### src/rtl/systolic_ctrl.sv
`default_nettype none
// +--------------------------------------------------------------------------+
// | Module   : systolic_ctrl                                                 |
// | Purpose  : Job sequencer for a weight-stationary ROWS x COLS systolic     |
// |            PE array. A job first strobes each row's weights into the     |
// |            array (LOAD), then streams k_len input vectors with a         |
// |            one-cycle-per-row skew and flags the cycles on which the      |
// |            final adder holds a valid result (STREAM), then pulses done.  |
// | Ports    : clk        - clock, rising edge                               |
// |            rstn       - asynchronous active-low reset                    |
// |            start      - one-cycle job request, honoured only when idle   |
// |            k_len      - number of input vectors, captured with start     |
// |            busy       - high while a job is in progress                  |
// |            done       - one-cycle completion pulse                       |
// |            preclk     - weight-latch strobe to the PE array              |
// |            w_row      - row addressed by the current preclk              |
// |            in_en      - per-row input-valid, row r lags row 0 by r       |
// |            t_cnt      - stream-phase cycle counter (low 8 bits)          |
// |            out_valid  - final adder output is valid                      |
// | Notes    : ROWS must be at least 2 so that w_row has a nonzero width.    |
// | Revision : 1.0 - initial release                                         |
// +--------------------------------------------------------------------------+
module systolic_ctrl #(
  parameter int ROWS = 4,
  parameter int COLS = 4,
  parameter int LAT  = ROWS + COLS
) (
  input  logic                    clk,
  input  logic                    rstn,
  input  logic                    start,
  input  logic [7:0]              k_len,
  output logic                    busy,
  output logic                    done,
  output logic                    preclk,
  output logic [$clog2(ROWS)-1:0] w_row,
  output logic [ROWS-1:0]         in_en,
  output logic [7:0]              t_cnt,
  output logic                    out_valid
);

  localparam int WRW = $clog2(ROWS);
  // Stream counter is 10 bits; comparisons are done one bit wider so that
  // LAT + k_len and the wrap-around subtractions below never alias.
  localparam int CW  = 10;
  localparam int EW  = CW + 1;

  localparam logic [WRW-1:0] LAST_ROW = WRW'(ROWS - 1);
  localparam logic [EW-1:0]  LAT_E    = EW'(LAT);

  localparam logic [1:0] S_IDLE   = 2'd0;
  localparam logic [1:0] S_LOAD   = 2'd1;
  localparam logic [1:0] S_STREAM = 2'd2;
  localparam logic [1:0] S_DONE   = 2'd3;

  logic [1:0]     state,    state_nx;
  logic [7:0]     k_reg,    k_nx;
  logic [CW-1:0]  cnt,      cnt_nx;
  logic [WRW-1:0] wrow_reg, wrow_nx;
  logic           done_reg, done_nx;

  logic [EW-1:0]  cnt_ext;
  logic [EW-1:0]  k_ext;
  logic [EW-1:0]  last_t;
  logic           is_stream;

  assign cnt_ext   = {1'b0, cnt};
  assign k_ext     = {{(EW-8){1'b0}}, k_reg};
  // Final stream cycle: the one on which the last valid result is presented.
  assign last_t    = LAT_E + k_ext - EW'(1);
  assign is_stream = (state == S_STREAM);

  // --------------------------------------------------------------------------
  // Next-state logic
  // --------------------------------------------------------------------------
  always_comb begin
    state_nx = state;
    k_nx     = k_reg;
    cnt_nx   = cnt;
    wrow_nx  = wrow_reg;
    done_nx  = 1'b0;
    case (state)
      S_IDLE: begin
        if (start) begin
          if (k_len != 8'd0) begin
            k_nx     = k_len;
            cnt_nx   = '0;
            wrow_nx  = '0;
            state_nx = S_LOAD;
          end else begin
            // Empty job: nothing to load or stream, just acknowledge it.
            done_nx = 1'b1;
          end
        end
      end
      S_LOAD: begin
        if (wrow_reg == LAST_ROW) begin
          // w_row is left at the last row; it only moves again in LOAD.
          cnt_nx   = '0;
          state_nx = S_STREAM;
        end else begin
          wrow_nx = wrow_reg + WRW'(1);
        end
      end
      S_STREAM: begin
        if (cnt_ext == last_t) begin
          // Counter is held so t_cnt keeps showing the final stream cycle.
          done_nx  = 1'b1;
          state_nx = S_DONE;
        end else begin
          cnt_nx = cnt + CW'(1);
        end
      end
      S_DONE: begin
        state_nx = S_IDLE;
      end
      default: begin
        state_nx = S_IDLE;
      end
    endcase
  end

  // --------------------------------------------------------------------------
  // State registers
  // --------------------------------------------------------------------------
  always_ff @(posedge clk or negedge rstn) begin
    if (!rstn) begin
      state    <= S_IDLE;
      k_reg    <= 8'd0;
      cnt      <= '0;
      wrow_reg <= '0;
      done_reg <= 1'b0;
    end else begin
      state    <= state_nx;
      k_reg    <= k_nx;
      cnt      <= cnt_nx;
      wrow_reg <= wrow_nx;
      done_reg <= done_nx;
    end
  end

  // --------------------------------------------------------------------------
  // Output decode, purely from registered state and counter
  // --------------------------------------------------------------------------
  assign busy   = (state != S_IDLE);
  assign preclk = (state == S_LOAD);
  assign done   = done_reg;
  assign w_row  = wrow_reg;
  assign t_cnt  = cnt[7:0];

  // Window test r <= cnt < k+r is written as (cnt - r) < k: when cnt < r the
  // subtraction wraps to a value far above any 8-bit k, so one unsigned
  // compare covers both bounds.
  generate
    for (genvar r = 0; r < ROWS; r++) begin : g_in_en
      localparam logic [EW-1:0] R_OFS = EW'(r);
      assign in_en[r] = is_stream && ((cnt_ext - R_OFS) < k_ext);
    end
  endgenerate

  assign out_valid = is_stream && ((cnt_ext - LAT_E) < k_ext);

endmodule
`default_nettype wire

### config.mk
export PLATFORM = asap7
export DESIGN_NAME = systolic_ctrl
export DESIGN_NICKNAME = d
export VERILOG_FILES = /design/src/rtl/systolic_ctrl.sv
export SDC_FILE = /design/constraint.sdc
export NUM_CORES = 1
export LEC_CHECK = 0
export ABC_CLOCK_PERIOD_IN_PS = 327
export BUFFER_PORTS_ARGS = -buffer_cell BUFx4_ASAP7_75t_R
export CORE_MARGIN = 1.2
export CORE_UTILIZATION = 44
export CORNER = TC
export CTS_CLUSTER_SIZE = 10
export DETAILED_ROUTE_END_ITERATION = 8
export GPL_TIMING_DRIVEN = 0
export MAX_ROUTING_LAYER = M5
export PLACE_DENSITY = 0.63
export RECOVER_POWER = 50
export SYNTH_ARGS = -nofsm -noshare
export SYNTH_HDL_FRONTEND = slang
export SYNTH_SLANG_ARGS = --single-unit
export TNS_END_PERCENT = 100
### constraint.sdc
# times in ps, capacitances in fF
create_clock -name clk -period 327 [get_ports clk]
set_input_delay 49.05 -clock clk [delete_from_list [all_inputs] [get_ports clk]]
set_output_delay 49.05 -clock clk [all_outputs]
set_load 3 [all_outputs]
==> flow_metrics.py <==
metrics = {
    "outcome": {
        "status": "finished with violations",
        "violations": "setup timing",
    },
    "worst_hold_path": {
        "hold_class": "in -> async",
    },
    "synth": {
        "ys_top_cells_by_count": "INVx1, AO21x1, NAND2x1, BUFx2",
        "ys.flop_type": "DFFASRHQNx1",
        "synth_top_cell_by_area": "DFFASRHQNx1",
        "yosys.cell_types.count": 39,
        "ys_ff_latch": 23,
        "ys_warn_count": 1,
        "synthTopCellsByArea": "DFFASRHQNx1, XNOR2x2, AO21x1",
        "syn_area_um2": 41.3,
        "seq_area_frac_synth": 0.211,
        "async_flop_share": 1.00,
        "syn_avg_cell_area_um2": 0.118,
        "yosysMostFrequentCell": "INVx1",
        "synth_top_area_frac": 0.211,
        "synthCells": 350,
    },
    "timing": {
        "finalCritPeriodShare": 1.30,
        "skew_ps": 4.71,
        "slew_viol_final": 0,
        "grt_setup_unrepaired": "yes",
        "worst_slew_pin_slew_ps": 107,
        "holdWs_ps": 19.6,
        "hold_viol_final": 0,
        "max_freq_mhz": 2350,
        "slew_headroom": 0.667,
        "setup_ws_ps": -98.9,
        "min_period_ps": 426,
        "final-setup-viol-count": 17,
        "setup_tns_ps": -936,
    },
    "global_routing": {
        "grt_util_all_layers": 0.104,
        "grt_pass1_wl_um": 1560,
        "grt_pass1_vias": 3244,
        "overflow": 0,
        "grt_max_degree": 24,
    },
    "finish": {
        "drive_gt1_frac": 0.479,
        "final_area_um2": 52.3,
        "antennaDiodeCount": 0,
        "fillers": 542,
        "final_net_count": 450,
        "seq_area_um2": 8.72,
        "largest_reg_flops": 10,
        "multi_input_area_um2": 29.1,
        "area.growth.synth_to_final_pct": 26.8,
        "final_core_util": 0.576,
    },
    "die": {
        "coreArea_um2": 90.8,
        "num_rows": 35,
        "die_area_um2": 146,
        "initial_core_util": 0.455,
        "die_y_um": 12.1,
        "io_pins": 29,
        "die_w_um": 12.1,
    },
    "critical_path": {
        "arrival_ps": 377,
        "endpoint_kind": "primary output",
        "cp_slowest_stage_delay_ps": 72,
        "crit_type": "reg -> out",
        "cp-start-kind": "flop",
        "crit_buf_inv": 2,
        "cpMaxStageDelayCell": "DFFASRHQNx1",
        "critPathTopFamily": "simple AND/OR/NAND/NOR gates",
        "critical_path.cell_chain": "BUFx6f, AND5x2, XNOR2x2, XNOR2x2, OA211x2, OA21x2, OAI22x1, AND4x2, BUFx6f",
        "cp_max_fo": 10,
        "cp.required_ps": 278,
    },
    "clock_network": {
        "cts_buffer_depth": 2,
        "htree_levels": 1,
        "cts.root.buffer_cell": "BUFx2",
        "cts_num_sinks": 23,
        "cts_tree": "built",
        "clk_pin_slew_ps": 40,
        "insertion_delay_ps": 49,
        "cts_made_buffers": 3,
    },
    "pwr": {
        "p_leak_nw": 52.4,
        "vdd.ir_drop.worst_mv": 3.53,
        "powerDensity_nw_per_um2": 17100,
    },
    "job": {
        "drv_cap": 0,
    },
    "routing": {
        "detail_route.wl_per_cell_um": 1.93,
        "num_vias": 3488,
        "first_pass_iters": 4,
        "ant_nets": 0,
        "drt_iter0_drc": 78,
        "vias_per_cell": 6.87,
        "route.detailed.drc": 0,
        "finalWirelength_um": 979,
    },
    "place": {
        "gp_congestion": 0.618,
        "port-buffer-count": 28,
        "place_hpwl_um": 760,
        "placed_cell_area_um2": 48.0,
    },
}
per-layer routing:
metal  track usage  vias up  wire length [um]
M1               -     1387                 -
M2           0.191     1942               415
M3           0.173      143               501
M4         0.00888       16                47
M5          0.0128        0                14
M6               -        0                 0
M7               -        -                 0
worst paths after layout:
check	from	end	slack, ps	depth (start not counted)
max reg2reg	cnt[3]	cnt[7]	-53	9
max in group asynchronous	rstn	k_reg[5]	276	2
min reg2reg	w_row[0]	w_row[0]	78	2
min in group clk	k_len[2]	done	36	3
max	cnt[2]	in_en[2]	-99	9
min	rstn	cnt[8]	20	2
power breakdown:
| group | switching [mW] | internal (mW) |
|---|---|---|
| clock | 0.0254 | 0.0125 |
| combinational | 0.353 | 0.379 |
| sequential | 0.0204 | 0.102 |
| total | 0.399 | 0.494 |
worst register-to-register path, delay by kind of cell (launching register included):
| family | cells | stage delay, ps |
|---|---|---|
| buffers and inverters | 2 | 43 |
| and+or+nand+nor | 4 | 145 |
| DFF | 1 | 72 |
| xor gates and xnor gates | 1 | 31 |
| AOI/OAI and AO/OA | 2 | 73 |
placed cells by master, fill, tap and decap left out, types with 3 or more instances in the layout:
master        n
AO221x1       8
AND3x1       17
TIEHIx1      23
BUFx2        23
OR4x1         8
NAND2x1      29
AOI21x1       6
DFFASRHQNx1  23
BUFx4        22
AND5x1        4
XOR2x2        3
AO32x1        3
OAI22x1       3
AO22x1        3
INVx1        31
BUFx3        35
AO21x1       32
XNOR2x2      23
AND2x2       22
OA21x2       13
MAJx2         8
OAI21x1       8
OA211x2      12
NOR2x1        5
BUFx6f       19
AND4x1        5
OR3x1        15
logic make-up (layout without fill, tap and decap cells):
family | count (synthesis) | count (layout) | synth area share
DFF | 23 | 23 | 0.211
other | 1 | 23 | 0.00106
xor gates and xnor gates | 26 | 26 | 0.101
AOI/OAI and AO/OA | 100 | 100 | 0.281
buffers and inverters | 69 | 135 | 0.105
adders and majority gates | 8 | 8 | 0.0254
and+or+nand+nor | 123 | 123 | 0.276
stage by stage:
step	power [mW]	instances	worst slack [ps]
finish	0.893	508	-98.9
global route	0.929	508	-109
CTS	0.869	501	-101
detailed placement	0.799	470	-56.9
global placement	0.795	470	-55.2
floorplan	0.705	372	-21.1
cell type report:
type | instances | area share
clock buffers | 4 | 0.00557
well taps | 70 | 0.0390
repair buffers | 64 | 0.125
plain buffers | 32 | 0.0577
tie cells | 23 | 0.0192
multi-input cells | 257 | 0.555
flip-flops and latches | 23 | 0.167
inverters | 35 | 0.0312
what timing repair did:
item | in CTS | in global routing
setup endpoints to repair | 16 | 17
pin swaps | 22 | 13
resized for setup | 20 | 18
setup buffers | 27 | 7
endpoints found under the hold margin | 2 | 0
cloned | 1 | 0
hold buffers | 1 | 0
(Power assumes the default switching activity.)
